===== config.mk =====
export PLATFORM = ihp-sg13g2
export DESIGN_NAME = mem_lsu
export DESIGN_NICKNAME = d
export VERILOG_FILES = /design/src/rtl/mem_lsu_pkg.sv /design/src/rtl/mem_lsu_align.sv /design/src/rtl/mem_lsu.sv
export SDC_FILE = /design/constraint.sdc
export NUM_CORES = 1
export LEC_CHECK = 0
export ABC_AREA = 1
export ABC_CLOCK_PERIOD_IN_PS = 970
export BUFFER_PORTS_ARGS = -buffer_cell sg13g2_buf_1
export CORE_MARGIN = 20
export CORE_UTILIZATION = 38
export CTS_CLUSTER_DIAMETER = 40
export DETAILED_ROUTE_END_ITERATION = 16
export PLACE_DENSITY_LB_ADDON = 0.05
export RECOVER_POWER = 50
export SYNTH_ARGS = -nofsm -noshare
export SYNTH_HDL_FRONTEND = slang
export SYNTH_SLANG_ARGS = --single-unit

===== constraint.sdc =====
create_clock -name clk -period 0.97 [get_ports clk]
set_clock_uncertainty 0.1 [all_clocks]
set_input_delay 0 -clock clk [delete_from_list [all_inputs] [get_ports clk]]
set_output_delay 0 -clock clk [all_outputs]
set_load 0.02 [all_outputs]

===== src/rtl/mem_lsu_pkg.sv =====
// Shared definitions for the load/store unit: RV32I funct3 codes, FSM states
// and opcode legality helpers.
package mem_lsu_pkg;

   localparam int unsigned REG_BUS      = 32;
   localparam int unsigned REG_ADDR_BUS = 5;

   localparam logic [2:0] F3_B  = 3'b000;
   localparam logic [2:0] F3_H  = 3'b001;
   localparam logic [2:0] F3_W  = 3'b010;
   localparam logic [2:0] F3_BU = 3'b100;
   localparam logic [2:0] F3_HU = 3'b101;

   typedef enum logic [1:0] {
      ST_IDLE = 2'd0,
      ST_REQ  = 2'd1,
      ST_WAIT = 2'd2
   } lsu_state_e;

   function automatic logic f3_valid(input logic is_store, input logic [2:0] f3);
      if (is_store)
         return (f3 == F3_B) || (f3 == F3_H) || (f3 == F3_W);
      return (f3 == F3_B) || (f3 == F3_H) || (f3 == F3_W) ||
             (f3 == F3_BU) || (f3 == F3_HU);
   endfunction

   function automatic logic misaligned(input logic [2:0] f3, input logic [1:0] lane);
      case (f3[1:0])
         2'b01:   return lane[0];
         2'b10:   return |lane;
         default: return 1'b0;
      endcase
   endfunction

endpackage


===== src/rtl/mem_lsu_align.sv =====
// lsu_align: purely combinational byte-lane steering for stores (be, replicated
// wdata) and sign/zero extension of load data.
module lsu_align
   import mem_lsu_pkg::*;
(
   input  logic [2:0]         funct3_i,
   input  logic [1:0]         lane_i,
   input  logic [REG_BUS-1:0] wdata_i,
   input  logic [REG_BUS-1:0] rdata_i,
   output logic [3:0]         be_o,
   output logic [REG_BUS-1:0] wdata_o,
   output logic [REG_BUS-1:0] rdata_o
);

   logic [7:0]  byte_v;
   logic [15:0] half_v;

   always_comb begin
      byte_v = rdata_i[{lane_i, 3'b000} +: 8];
      half_v = rdata_i[{lane_i[1], 4'b0000} +: 16];

      case (funct3_i[1:0])
         2'b00: begin
            be_o    = 4'b0001 << lane_i;
            wdata_o = {4{wdata_i[7:0]}};
         end
         2'b01: begin
            be_o    = 4'b0011 << {lane_i[1], 1'b0};
            wdata_o = {2{wdata_i[15:0]}};
         end
         default: begin
            be_o    = '1;
            wdata_o = wdata_i;
         end
      endcase

      case (funct3_i)
         F3_B:    rdata_o = {{24{byte_v[7]}}, byte_v};
         F3_BU:   rdata_o = {24'd0, byte_v};
         F3_H:    rdata_o = {{16{half_v[15]}}, half_v};
         F3_HU:   rdata_o = {16'd0, half_v};
         default: rdata_o = rdata_i;
      endcase
   end

endmodule


===== src/rtl/mem_lsu.sv =====
// mem_lsu: load/store unit with IDLE/REQ/WAIT bus handshake and wait timeout.
// Define MISALIGN_CHECK_EN to reject misaligned half/word accesses with err_o.
module mem_lsu
   import mem_lsu_pkg::*;
#(
   parameter int unsigned MAX_WAIT = 15
) (
   input  logic                    clk,
   input  logic                    rst_n,
   input  logic                    ls_load_i,
   input  logic                    ls_store_i,
   input  logic [2:0]              ls_funct3_i,
   input  logic [REG_BUS-1:0]      ls_addr_i,
   input  logic [REG_BUS-1:0]      ls_wdata_i,
   input  logic                    rd_we_i,
   input  logic [REG_ADDR_BUS-1:0] rd_addr_i,
   input  logic [REG_BUS-1:0]      rd_data_i,
   output logic                    dbus_req_o,
   output logic                    dbus_we_o,
   output logic [REG_BUS-1:0]      dbus_addr_o,
   output logic [3:0]              dbus_be_o,
   output logic [REG_BUS-1:0]      dbus_wdata_o,
   input  logic                    dbus_gnt_i,
   input  logic                    dbus_rvalid_i,
   input  logic [REG_BUS-1:0]      dbus_rdata_i,
   output logic                    rd_we_o,
   output logic [REG_BUS-1:0]      rd_data_o,
   output logic [REG_ADDR_BUS-1:0] rd_addr_o,
   output logic                    stall_o,
   output logic                    err_o
);

   localparam int unsigned CW = $clog2(MAX_WAIT + 1);

   lsu_state_e      state_q, state_d;
   logic [CW-1:0]   cnt_q, cnt_d;
   logic            mem_op, bad_op, timeout;
   logic [REG_BUS-1:0] ld_data;

   lsu_align u_align (
      .funct3_i (ls_funct3_i),
      .lane_i   (ls_addr_i[1:0]),
      .wdata_i  (ls_wdata_i),
      .rdata_i  (dbus_rdata_i),
      .be_o     (dbus_be_o),
      .wdata_o  (dbus_wdata_o),
      .rdata_o  (ld_data)
   );

   assign dbus_we_o   = ls_store_i;
   assign dbus_addr_o = {ls_addr_i[31:2], 2'b00};
   assign rd_addr_o   = rd_addr_i;

   always_comb begin
      mem_op  = ls_load_i | ls_store_i;
`ifdef MISALIGN_CHECK_EN
      bad_op  = ~f3_valid(ls_store_i, ls_funct3_i) | misaligned(ls_funct3_i, ls_addr_i[1:0]);
`else
      bad_op  = ~f3_valid(ls_store_i, ls_funct3_i);
`endif
      // cnt_q counts completed REQ/WAIT cycles, so the current cycle is number cnt_q+1
      timeout = (cnt_q == CW'(MAX_WAIT - 1));

      state_d    = state_q;
      cnt_d      = cnt_q;
      dbus_req_o = 1'b0;
      stall_o    = 1'b0;
      err_o      = 1'b0;
      rd_we_o    = rd_we_i & ~mem_op;
      rd_data_o  = rd_data_i;

      case (state_q)
         ST_IDLE: begin
            if (mem_op) begin
               if (bad_op) begin
                  err_o = 1'b1;
               end else begin
                  dbus_req_o = 1'b1;
                  stall_o    = 1'b1;
                  cnt_d      = '0;
                  state_d    = dbus_gnt_i ? ST_WAIT : ST_REQ;
               end
            end
         end
         ST_REQ: begin
            rd_we_o = 1'b0;
            cnt_d   = cnt_q + CW'(1);
            if (timeout) begin
               err_o   = 1'b1;
               cnt_d   = '0;
               state_d = ST_IDLE;
            end else begin
               dbus_req_o = 1'b1;
               stall_o    = 1'b1;
               if (dbus_gnt_i) state_d = ST_WAIT;
            end
         end
         ST_WAIT: begin
            rd_we_o = 1'b0;
            cnt_d   = cnt_q + CW'(1);
            if (dbus_rvalid_i) begin
               cnt_d   = '0;
               state_d = ST_IDLE;
               if (ls_load_i && !ls_store_i) begin
                  rd_we_o   = 1'b1;
                  rd_data_o = ld_data;
               end
            end else if (timeout) begin
               err_o   = 1'b1;
               cnt_d   = '0;
               state_d = ST_IDLE;
            end else begin
               stall_o = 1'b1;
            end
         end
         default: state_d = ST_IDLE;
      endcase

      // Reset wins over any same-cycle bus or completion activity
      if (rst_n) begin
         dbus_req_o = 1'b0;
         stall_o    = 1'b0;
         err_o      = 1'b0;
         rd_we_o    = 1'b0;
      end
   end

   always_ff @(posedge clk) begin
      if (rst_n) begin
         state_q <= ST_IDLE;
         cnt_q   <= '0;
      end else begin
         state_q <= state_d;
         cnt_q   <= cnt_d;
      end
   end

endmodule

==> results.md, run 1 <==
* Area grow syn2layout at 79.2%
* Worst slew pin tran at 344 ps
* Core footprint at 8620 um2
* FP Rows at 24
* Startpoint Class: flip-flop
* Synthesized area at 3450 um2
* Root Driver: buf_4
* Worst slew margin at 86.3%
* RSZ-0062 raised after global routing: true
* GRT Residual Overflow at 0
* YS warnings at 1
* Crit end category: flip-flop
* Hold WC Path Type: in2out
* Final hold viol count at 0
* Routed length per instance at 25.7 um
* Design Area, Final at 6190 um2
* Post-route setup slack at -136 ps
* Yosys reg bits at 6
* Outcome: finished, violations left
* Failing checks: negative setup slack
* Num CTS Buffers at 3
* Die height at 135 um
* Max Cap Violations at 0
* F_max at 0.904 GHz
* Initial antenna violation count at 0
* Final Cycle Share at 114%
* Worst IR Drop VDD at 4.18 mV
* DR vias/cell at 5.16
* Post-Syn Area per Cell at 8.92 um2
* Vias in the first global route at 3075
* Cell Pwr Density at 280 nW/um2
* Main synth FF type: dfrbpq_1
* Req. time, crit path at 900 ps
* Worst EP arrival at 1040 ps
* Die Width at 135 um
* Post-layout util at 71.8%
* DRT antenna net count at 0
* Nets at 770
* Largest net degree at the start of global routing at 9
* Multi-input gate area at 2560 um2
* WL final at 16.1 mm
* CTS tree: built
* 1st-pass router iterations at 4
* Setup WS pre-CTS at -75.1 ps
* Global-route wire length before repair at 22.3 mm
* Initial DRC Count at 185
* Crit-path max FO at 4
* Max-fanout violation count at 0
* Post-DP HPWL at 11.6 mm
* Routed via count at 3222
* Placed Area at 4890 um2
* Synth unique cells at 25
* Kind of critical path: reg2reg
* Share of cells above drive strength 1 at 20.2%
* Final GP Congestion at 0.567
* Antenna cells at 0
* Bufs on Longest Clock Path at 2
* I/O Buffers at 180
* Max Slew Vio Count at 0
* LEAKAGE at 196 nW
* CTS H-tree depth at 1
* FILL cells at 479
* Register area at 298 um2
* Initial core utilization at 40.0%
* Syn Inst Count at 387
* Post-synthesis sequential area ratio at 8.51%
* GRT Util Overall at 11.1%
* Fin crit period at 1110 ps
* # clock sinks at 6
* Clk Latency, worst-skew pair at 160 ps
* I/O pin cnt at 253
* Residual DRC at 0
* Endpoints failing setup at 42
* TAP cells at 0
* Die area at 18300 um2
* Clock-pin slew on the worst setup and hold paths at 30 ps
## registers in the layout (all words and copies together) (netlist names)
register / flops
state_q: 2
cnt_q: 4
## through the flow
stage / hold slack [ps] / std cells / setup TNS [ps] / total power, mW
finish: 83.6 / 625 / -3850 / 1.73
global route: 99.5 / 625 / -6370 / 1.84
CTS: 86.1 / 622 / -3280 / 1.66
detailed placement: -99.9 / 574 / -1350 / 1.20
global placement: -99.9 / 574 / -659 / 1.19
floorplan: -8.60 / 393 / 0 / 0.912
## layer usage
layer   part of all wire [%]  vias up  wire [um]  GRT usage (%)
Metal3                    43       86       6940           16.6
Metal4                   2.8        0        453         0.0523
Metal1                     -     1676          -              -
Metal5                     0        -          0              0
Metal2                    54     1460       8670           29.2
## timing repair
action	CTS	global route
hold endpoints to repair	36	0
pin swaps	10	21
hold buffers	37	0
endpoints found under the setup margin	38	45
gates cloned	0	0
gates resized for setup	87	24
setup buffers	9	3
## layout by cell type, fill, tap and decap left out
master,Yosys,routed
a21oi_1,36,24
a21oi_2,10,22
a22oi_1,17,17
and3_1,1,1
buf_1,61,187
buf_2,0,40
buf_4,1,9
buf_8,1,22
dfrbpq_1,6,4
dfrbpq_2,0,2
dlygate4sd3_1,0,37
inv_1,50,46
inv_2,1,2
inv_4,0,3
mux2_1,8,8
nand2_1,73,65
nand2_2,2,10
nand2b_1,8,8
nand3_1,22,22
nand4_1,1,1
nor2_1,38,33
nor2_2,2,7
nor2b_1,11,11
nor3_1,14,5
nor3_2,0,9
o21ai_1,19,19
or2_1,1,1
tiehi,1,6
tielo,1,2
xnor2_1,2,2
## worst paths after layout
path | from | endpoint | slack, ps | depth (start not counted)
worst max-delay path | state_q[0] | state_q[1] | -140 | 9
worst max register to register | state_q[0] | state_q[1] | -140 | 9
worst min register to register | cnt_q[3] | cnt_q[3] | 260 | 2
worst min-delay path | ls_wdata_i[5] | dbus_wdata_o[5] | 80 | 2
## cell usage after synthesis (2+ instances only)
cell | n | area share, %
nand2_1 | 73 | 15
a22oi_1 | 17 | 5.3
a21oi_2 | 10 | 4.2
mux2_1 | 8 | 4.2
dfrbpq_1 | 6 | 8.5
nor2_2 | 2 | 0.63
nor2_1 | 38 | 8.0
nand2_2 | 2 | 0.63
o21ai_1 | 19 | 5.0
xnor2_1 | 2 | 0.84
a21oi_1 | 36 | 9.5
buf_1 | 61 | 13
nor3_1 | 14 | 3.7
nand2b_1 | 8 | 2.1
nor2b_1 | 11 | 2.9
nand3_1 | 22 | 5.8
inv_1 | 50 | 7.9
## cell type report
| type | instances | share of cell area, % |
|---|---|---|
| tie | 8 | 0.938 |
| clock buffer | 3 | 0.704 |
| multi-input combinational | 265 | 41.4 |
| inverter | 51 | 4.81 |
| sequential | 6 | 4.81 |
| timing repair buffer | 292 | 47.3 |
## logic make-up after synthesis
group / share of synthesized area, %
mux: 4.20
xor+xnor: 0.841
compound gates: 24.0
other cells: 0.420
flops: 8.51
simple gates: 40.0
buf+inv: 22.0
## critical path: stages (launching register included)
cell	delay (ps)
dfrbpq_2	190
buf_8	80
inv_4	20
nand3_1	130
nand2_2	70
buf_2	90
nand3_1	100
nand3_1	70
nand2_1	50
nor2b_1	70
## power breakdown
group	internal, mW	total, mW	switching, mW
combinational	0.551	1.20	0.648
sequential	0.358	0.365	0.00611
clock	0.112	0.168	0.0552
total	1.02	1.73	0.709
Power figures use the tool's default switching activity.
==> run 2: changes to the inputs <==
==> constraint.sdc (replaced) <==
create_clock -name clk -period 0.97 [get_ports clk]
set_clock_uncertainty 0.1 [all_clocks]
set_input_delay 0 -clock clk [delete_from_list [all_inputs] [get_ports clk]]
set_output_delay 0 -clock clk [all_outputs]
set_load 0.05 [all_outputs]
==> run 2 against run 1 <==
  * Non-clock buffer count is 7 lower
  * The run still ends with negative setup slack unresolved
  * Sequential power hardly changed
  * Worst setup slack worse by 69 ps
  * Highest routed layer unchanged
  * Largest power group unchanged
  * Die area stayed put
==> results.md, run 2 (synthesis results as in run 1) <==
* Antenna cells at 0 (unchanged)
* Final hold viol count at 0 (unchanged)
* Largest reg by FF count: cnt_q (unchanged)
* Initial DRC Count at 174 (was 185)
* CTS H-tree depth at 1 (unchanged)
* Outcome: finished, violations left (unchanged)
* DRT antenna net count at 0 (unchanged)
* Post-route setup slack at -205 ps (was -136 ps)
* Crit end category: primary output (was flip-flop)
* Final TNS setup at -6400 ps (was -3850 ps)
* Bufs on Longest Clock Path at 2 (unchanged)
* Most common cell after layout, fill and taps aside: buf_1 (unchanged)
* Clk Latency, worst-skew pair at 160 ps (about the same)
* Max reg flops at 4 (unchanged)
* CTS tree: built (unchanged)
* Slowest cell delay on critical path at 200 ps (was 190 ps)
* Worst IR Drop VDD at 4.07 mV (was 4.18 mV)
* Worst EP arrival at 1080 ps (was 1040 ps)
* Post-DP HPWL at 12.5 mm (was 11.6 mm)
* RSZ-0062 raised after global routing: true (unchanged)
* 1st-pass router iterations at 4 (unchanged)
* GRT Residual Overflow at 0 (unchanged)
* Commonest cells after routing, fill and taps aside: buf_1, nand2_1, buf_8 (was buf_1, nand2_1, inv_1)
* I/O pin cnt at 253 (unchanged)
* FF-to-FF End: state_q[1] (unchanged)
* Routed length per instance at 27.1 um (was 25.7 um)
* DR vias/cell at 5.17 (was 5.16)
* I/O Buffers at 180 (unchanged)
* Die height at 135 um (unchanged)
* Largest net degree at the start of global routing at 9 (unchanged)
* Most frequent CP cell: buf_8 (was nand3_1)
* Residual DRC at 0 (unchanged)
* Initial antenna violation count at 0 (unchanged)
* Max Cap Violations at 0 (unchanged)
* Area grow syn2layout at 104% (was 79.2%)
* Share of cells above drive strength 1 at 25.0% (was 20.2%)
* Startpoint Class: flip-flop (unchanged)
* Reg2reg start: state_q[1] (was state_q[0])
* Reg2reg setup slack at -120 ps (was -140 ps)
* Final Cycle Share at 121% (was 114%)
* Root Driver: buf_4 (unchanged)
* Routed via count at 3203 (was 3222)
* Multi-input gate area at 2640 um2 (was 2560 um2)
* Core footprint at 8620 um2 (unchanged)
* Max Slew Vio Count at 0 (unchanged)
* GRT Util Overall at 12.0% (was 11.1%)
* R2R cell count at 9 (unchanged)
* Worst Setup EP: rd_data_o[14] (was state_q[1])
* Crit-path max FO at 6 (was 4)
* LEAKAGE at 173 nW (was 196 nW)
* CP max-delay cell: dfrbpq_2 (unchanged)
* Global-route wire length before repair at 24.1 mm (was 22.3 mm)
* Clock-pin slew on the worst setup and hold paths at 30 ps (about the same)
* Top flop regs: cnt_q: 4 flops, state_q: 2 flops (unchanged)
* # clock sinks at 6 (unchanged)
* TAP cells at 0 (unchanged)
* Kind of critical path: reg2out (was reg2reg)
* WL final at 16.8 mm (was 16.1 mm)
* Vias in the first global route at 3280 (was 3075)
* Num CTS Buffers at 3 (unchanged)
* Failing checks: negative setup slack (unchanged)
* Crit-path cells: inv_4 -> nor2_2 -> nand2_2 -> buf_1 -> buf_8 -> buf_4 -> a22oi_1 -> buf_8 (was buf_8 -> inv_4 -> nand3_1 -> nand2_2 -> buf_2 -> nand3_1 -> nand3_1 -> nand2_1 -> nor2b_1)
* Req. time, crit path at 870 ps (was 900 ps)
* Nets at 763 (was 770)
* Worst slew margin at 86.6% (was 86.3%)
* FILL cells at 398 (was 479)
* Final GP Congestion at 0.638 (was 0.567)
* Endpoints failing setup at 42 (unchanged)
* Die area at 18300 um2 (unchanged)
* Cell Pwr Density at 329 nW/um2 (was 280 nW/um2)
* Fin crit period at 1180 ps (was 1110 ps)
* Tot Pwr at 2.32 mW (was 1.73 mW)
* Post-layout util at 81.6% (was 71.8%)
* Hold WC Path Type: in2out (unchanged)
* Initial core utilization at 40.0% (unchanged)
* Max-fanout violation count at 0 (unchanged)
* F_max at 0.851 GHz (was 0.904 GHz)
* FP Rows at 24 (unchanged)
* CP Launch Point: state_q[1] (was state_q[0])
* Die Width at 135 um (unchanged)
* Worst slew pin tran at 337 ps (was 344 ps)
* Register area at 298 um2 (unchanged)
* Setup WS pre-CTS at -63.3 ps (was -75.1 ps)
## run 2: cell count changes in the layout (fill, tap and decap cells not counted), sizes merged
| cell | change |
|---|---|
| buf | -6 |
## run 2: worst max-delay path: cells and delay by family, from the launching register on
family | cells | cell delay (ps)
buffers and inverters | 5 | 420
flip-flops | 1 | 200
AO/OA/AOI/OAI | 1 | 120
AND/OR/NAND/NOR | 2 | 150
## run 2: worst min-delay path by stage
stage,slack (ps),start,depth (start not counted),endpoint
final,120,rd_data_i[28],4,rd_data_o[28]
after CTS,130,rd_data_i[28],4,rd_data_o[28]
after global placement,-100,ls_addr_i[14],0,dbus_addr_o[14]
after global routing,140,rd_data_i[17],4,rd_data_o[17]
after floorplan,40,dbus_gnt_i,2,state_q[0]
after detailed placement,-100,ls_addr_i[14],0,dbus_addr_o[14]
## run 2: final cells by class
type | instances | area share (%)
clock buffer | 4 | 0.722
inverter | 51 | 4.15
multi-input combinational | 265 | 37.6
sequential | 6 | 4.23
timing repair buffer | 285 | 52.5
tie | 8 | 0.825
## run 2: power breakdown
| group | switching, mW | total [mW] | internal [mW] |
|---|---|---|---|
| Combinational | 1.00 | 1.75 | 0.751 |
| Clock | 0.0735 | 0.198 | 0.124 |
| Sequential | 0.00793 | 0.366 | 0.358 |
| Total | 1.08 | 2.32 | 1.23 |
## run 2: what timing repair did
action,CTS,global route
endpoints found under the setup margin,51,57
endpoints found under the hold margin,37,0
resized for setup,58,9
pin swaps,17,8
hold buffers,37,0
setup buffers,7,1
## run 2: through the flow
stage | instances | hold WS [ps] | cell area [um2]
2_1_floorplan | 393 | 38.1 | 3620
3_3_place_gp | 572 | -99.8 | 5880
3_5_place_dp | 572 | -99.8 | 5880
4_1_cts | 618 | 126 | 6970
5_1_grt | 619 | 143 | 7030
6_report | 619 | 124 | 7030
## run 2: routing by layer
| metal | up-vias | GRT usage (%) | wire [um] |
|---|---|---|---|
| Metal5 | - | 0 | 0 |
| Metal4 | 0 | 0.471 | 420 |
| Metal3 | 79 | 18.2 | 7410 |
| Metal2 | 1463 | 31.0 | 8970 |
| Metal1 | 1661 | - | - |
==> run 3: changes to the inputs <==
--- a/config.mk
+++ b/config.mk
@@ -6,14 +6,13 @@
 export NUM_CORES = 1
 export LEC_CHECK = 0
 export ABC_AREA = 1
-export ABC_CLOCK_PERIOD_IN_PS = 970
 export BUFFER_PORTS_ARGS = -buffer_cell sg13g2_buf_1
 export CORE_MARGIN = 20
 export CORE_UTILIZATION = 38
 export CTS_CLUSTER_DIAMETER = 40
 export DETAILED_ROUTE_END_ITERATION = 16
 export PLACE_DENSITY_LB_ADDON = 0.05
-export RECOVER_POWER = 50
+export REMOVE_ABC_BUFFERS = 1
 export SYNTH_ARGS = -nofsm -noshare
 export SYNTH_HDL_FRONTEND = slang
 export SYNTH_SLANG_ARGS = --single-unit
==> run 3 against run 2 <==
  * Register-to-register slack barely moved
  * The flow still finishes with violations (negative setup slack)
  * Die area did not move
  * Utilization rose by 3.6 points
  * Maximum frequency rose by 1.6%
  * Cell area rose by 4.4%
  * Largest power group unchanged
  * Largest cell class unchanged
==> results.md, run 3 (synthesis results as in run 1) <==
* Outcome: finished, violations left (unchanged)
* Failing checks: negative setup slack (unchanged)
* Fin crit period at 1160 ps (was 1180 ps)
* Area grow syn2layout at 113% (was 104%)
* Register area at 296 um2 (was 298 um2)
* # clock sinks at 6 (unchanged)
* Num CTS Buffers at 3 (unchanged)
* TAP cells at 0 (unchanged)
* Req. time, crit path at 870 ps (about the same)
* Max-fanout violation count at 0 (unchanged)
* RSZ-0062 raised after global routing: true (unchanged)
* Initial antenna violation count at 0 (unchanged)
* FP Rows at 24 (unchanged)
* CTS tree: built (unchanged)
* Antenna cells at 0 (unchanged)
* Largest reg by FF count: cnt_q (unchanged)
* Share of cells above drive strength 1 at 27.8% (was 25.0%)
* Final Cycle Share at 119% (was 121%)
* Global-route wire length before repair at 27.9 mm (was 24.1 mm)
* CTS H-tree depth at 1 (unchanged)
* WL final at 20.0 mm (was 16.8 mm)
* Max Cap Violations at 0 (unchanged)
* Core footprint at 8620 um2 (unchanged)
* Multi-input gate area at 2670 um2 (was 2640 um2)
* Design Area, Final at 7350 um2 (was 7030 um2)
* Residual DRC at 0 (unchanged)
* Endpoints failing setup at 42 (unchanged)
* Post-DP HPWL at 13.5 mm (was 12.5 mm)
* Max reg flops at 4 (unchanged)
* F_max at 0.865 GHz (was 0.851 GHz)
* Initial core utilization at 40.0% (unchanged)
* Top flop regs: cnt_q: 4 flops, state_q: 2 flops (unchanged)
* Initial DRC Count at 249 (was 174)
* 1st-pass router iterations at 4 (unchanged)
* Placed Area at 5970 um2 (was 5880 um2)
* Setup WS pre-CTS at -64.5 ps (was -63.3 ps)
* Worst Hold Slack at 129 ps (was 124 ps)
* Worst slew pin tran at 279 ps (was 337 ps)
* Root Driver: buf_4 (unchanged)
* GRT Residual Overflow at 0 (unchanged)
* Worst IR Drop VDD at 5.69 mV (was 4.07 mV)
* Worst slew margin at 88.9% (was 86.6%)
* GRT Util Overall at 14.4% (was 12.0%)
* Routed via count at 3520 (was 3203)
* Nets at 786 (was 763)
* Final hold viol count at 0 (unchanged)
* LEAKAGE at 167 nW (was 173 nW)
* Crit end category: primary output (unchanged)
* Die area at 18300 um2 (unchanged)
* Clk Latency, worst-skew pair at 160 ps (about the same)
* Most common cell after layout, fill and taps aside: buf_1 (unchanged)
* FILL cells at 346 (was 398)
* Largest net degree at the start of global routing at 9 (unchanged)
* Final GP Congestion at 0.628 (was 0.638)
* I/O pin cnt at 253 (unchanged)
* Startpoint Class: flip-flop (unchanged)
* Bufs on Longest Clock Path at 2 (unchanged)
* Worst EP arrival at 1060 ps (was 1080 ps)
* Max Slew Vio Count at 0 (unchanged)
* Clock-pin slew on the worst setup and hold paths at 30 ps (about the same)
* Kind of critical path: reg2out (unchanged)
* Vias in the first global route at 3473 (was 3280)
* I/O Buffers at 180 (unchanged)
* Commonest cells after routing, fill and taps aside: buf_1, buf_8, nand2_1 (was buf_1, nand2_1, buf_8)
* Die height at 135 um (unchanged)
* Die Width at 135 um (unchanged)
* Crit-path max FO at 8 (was 6)
* Cell Pwr Density at 326 nW/um2 (was 329 nW/um2)
* DRT antenna net count at 0 (unchanged)
* DR vias/cell at 5.49 (was 5.17)
* Hold WC Path Type: in2out (unchanged)
* Routed length per instance at 31.1 um (was 27.1 um)
* Post-route setup slack at -186 ps (was -205 ps)
-- run 3: cell count changes in the layout (fill, tap and decap cells not counted), sizes merged --
cell,delta
buf,+22
-- run 3: power by group --
part / internal [mW] / switching (mW) / total (mW)
Sequential: 0.357 / 0.00596 / 0.363
Clock: 0.113 / 0.0594 / 0.172
Combinational: 0.803 / 1.06 / 1.86
Total: 1.27 / 1.13 / 2.40
-- run 3: routing by layer --
metal   up-vias  routed length, um  GRT usage (%)
Metal1     1706                  -              -
Metal2     1661              10300           37.0
Metal3      153               8360           20.8
Metal4        0               1290           2.20
Metal5        -                  0              0
-- run 3: timing repair --
action | in CTS | in global routing
gates resized for setup | 75 | 26
hold buffers | 37 | 0
setup endpoints to repair | 42 | 55
setup buffers | 50 | 8
endpoints found under the hold margin | 40 | 0
pin swaps | 23 | 20
-- run 3: stage by stage --
| stage | total power, mW | std cells | utilization (%) | setup TNS (ps) |
|---|---|---|---|---|
| after CTS | 2.33 | 636 | 83.4 | -4980 |
| after global placement | 1.79 | 584 | 69.3 | -614 |
| after detailed placement | 1.81 | 584 | 69.3 | -1140 |
| after floorplan | 1.01 | 330 | - | -26550 |
| final | 2.40 | 641 | 85.2 | -5690 |
| after global routing | 2.50 | 641 | 85.2 | -8020 |
-- run 3: layout make-up --
type,count,share of cell area [%]
clock buffer,3,0.593
sequential,6,4.03
tie,8,0.790
multi-input combinational,265,36.4
inverter,51,4.08
timing repair buffer,308,54.1
-- run 3: final timing paths --
kind,cells after the start,start,slack (ps),to
setup / recovery,8,state_q[1],-190,rd_data_o[14]
hold / removal,4,rd_data_i[18],130,rd_data_o[18]
setup reg to reg,10,state_q[1],-130,cnt_q[3]
hold reg to reg,3,cnt_q[0],300,cnt_q[0]
-- run 3: worst max-delay path, stage by stage (launching register included) --
cell	delay, ps
dfrbpq_1	190
inv_2	40
nor2_2	70
nand2_2	90
buf_8	120
buf_8	90
nor3_2	90
a22oi_1	100
buf_8	120
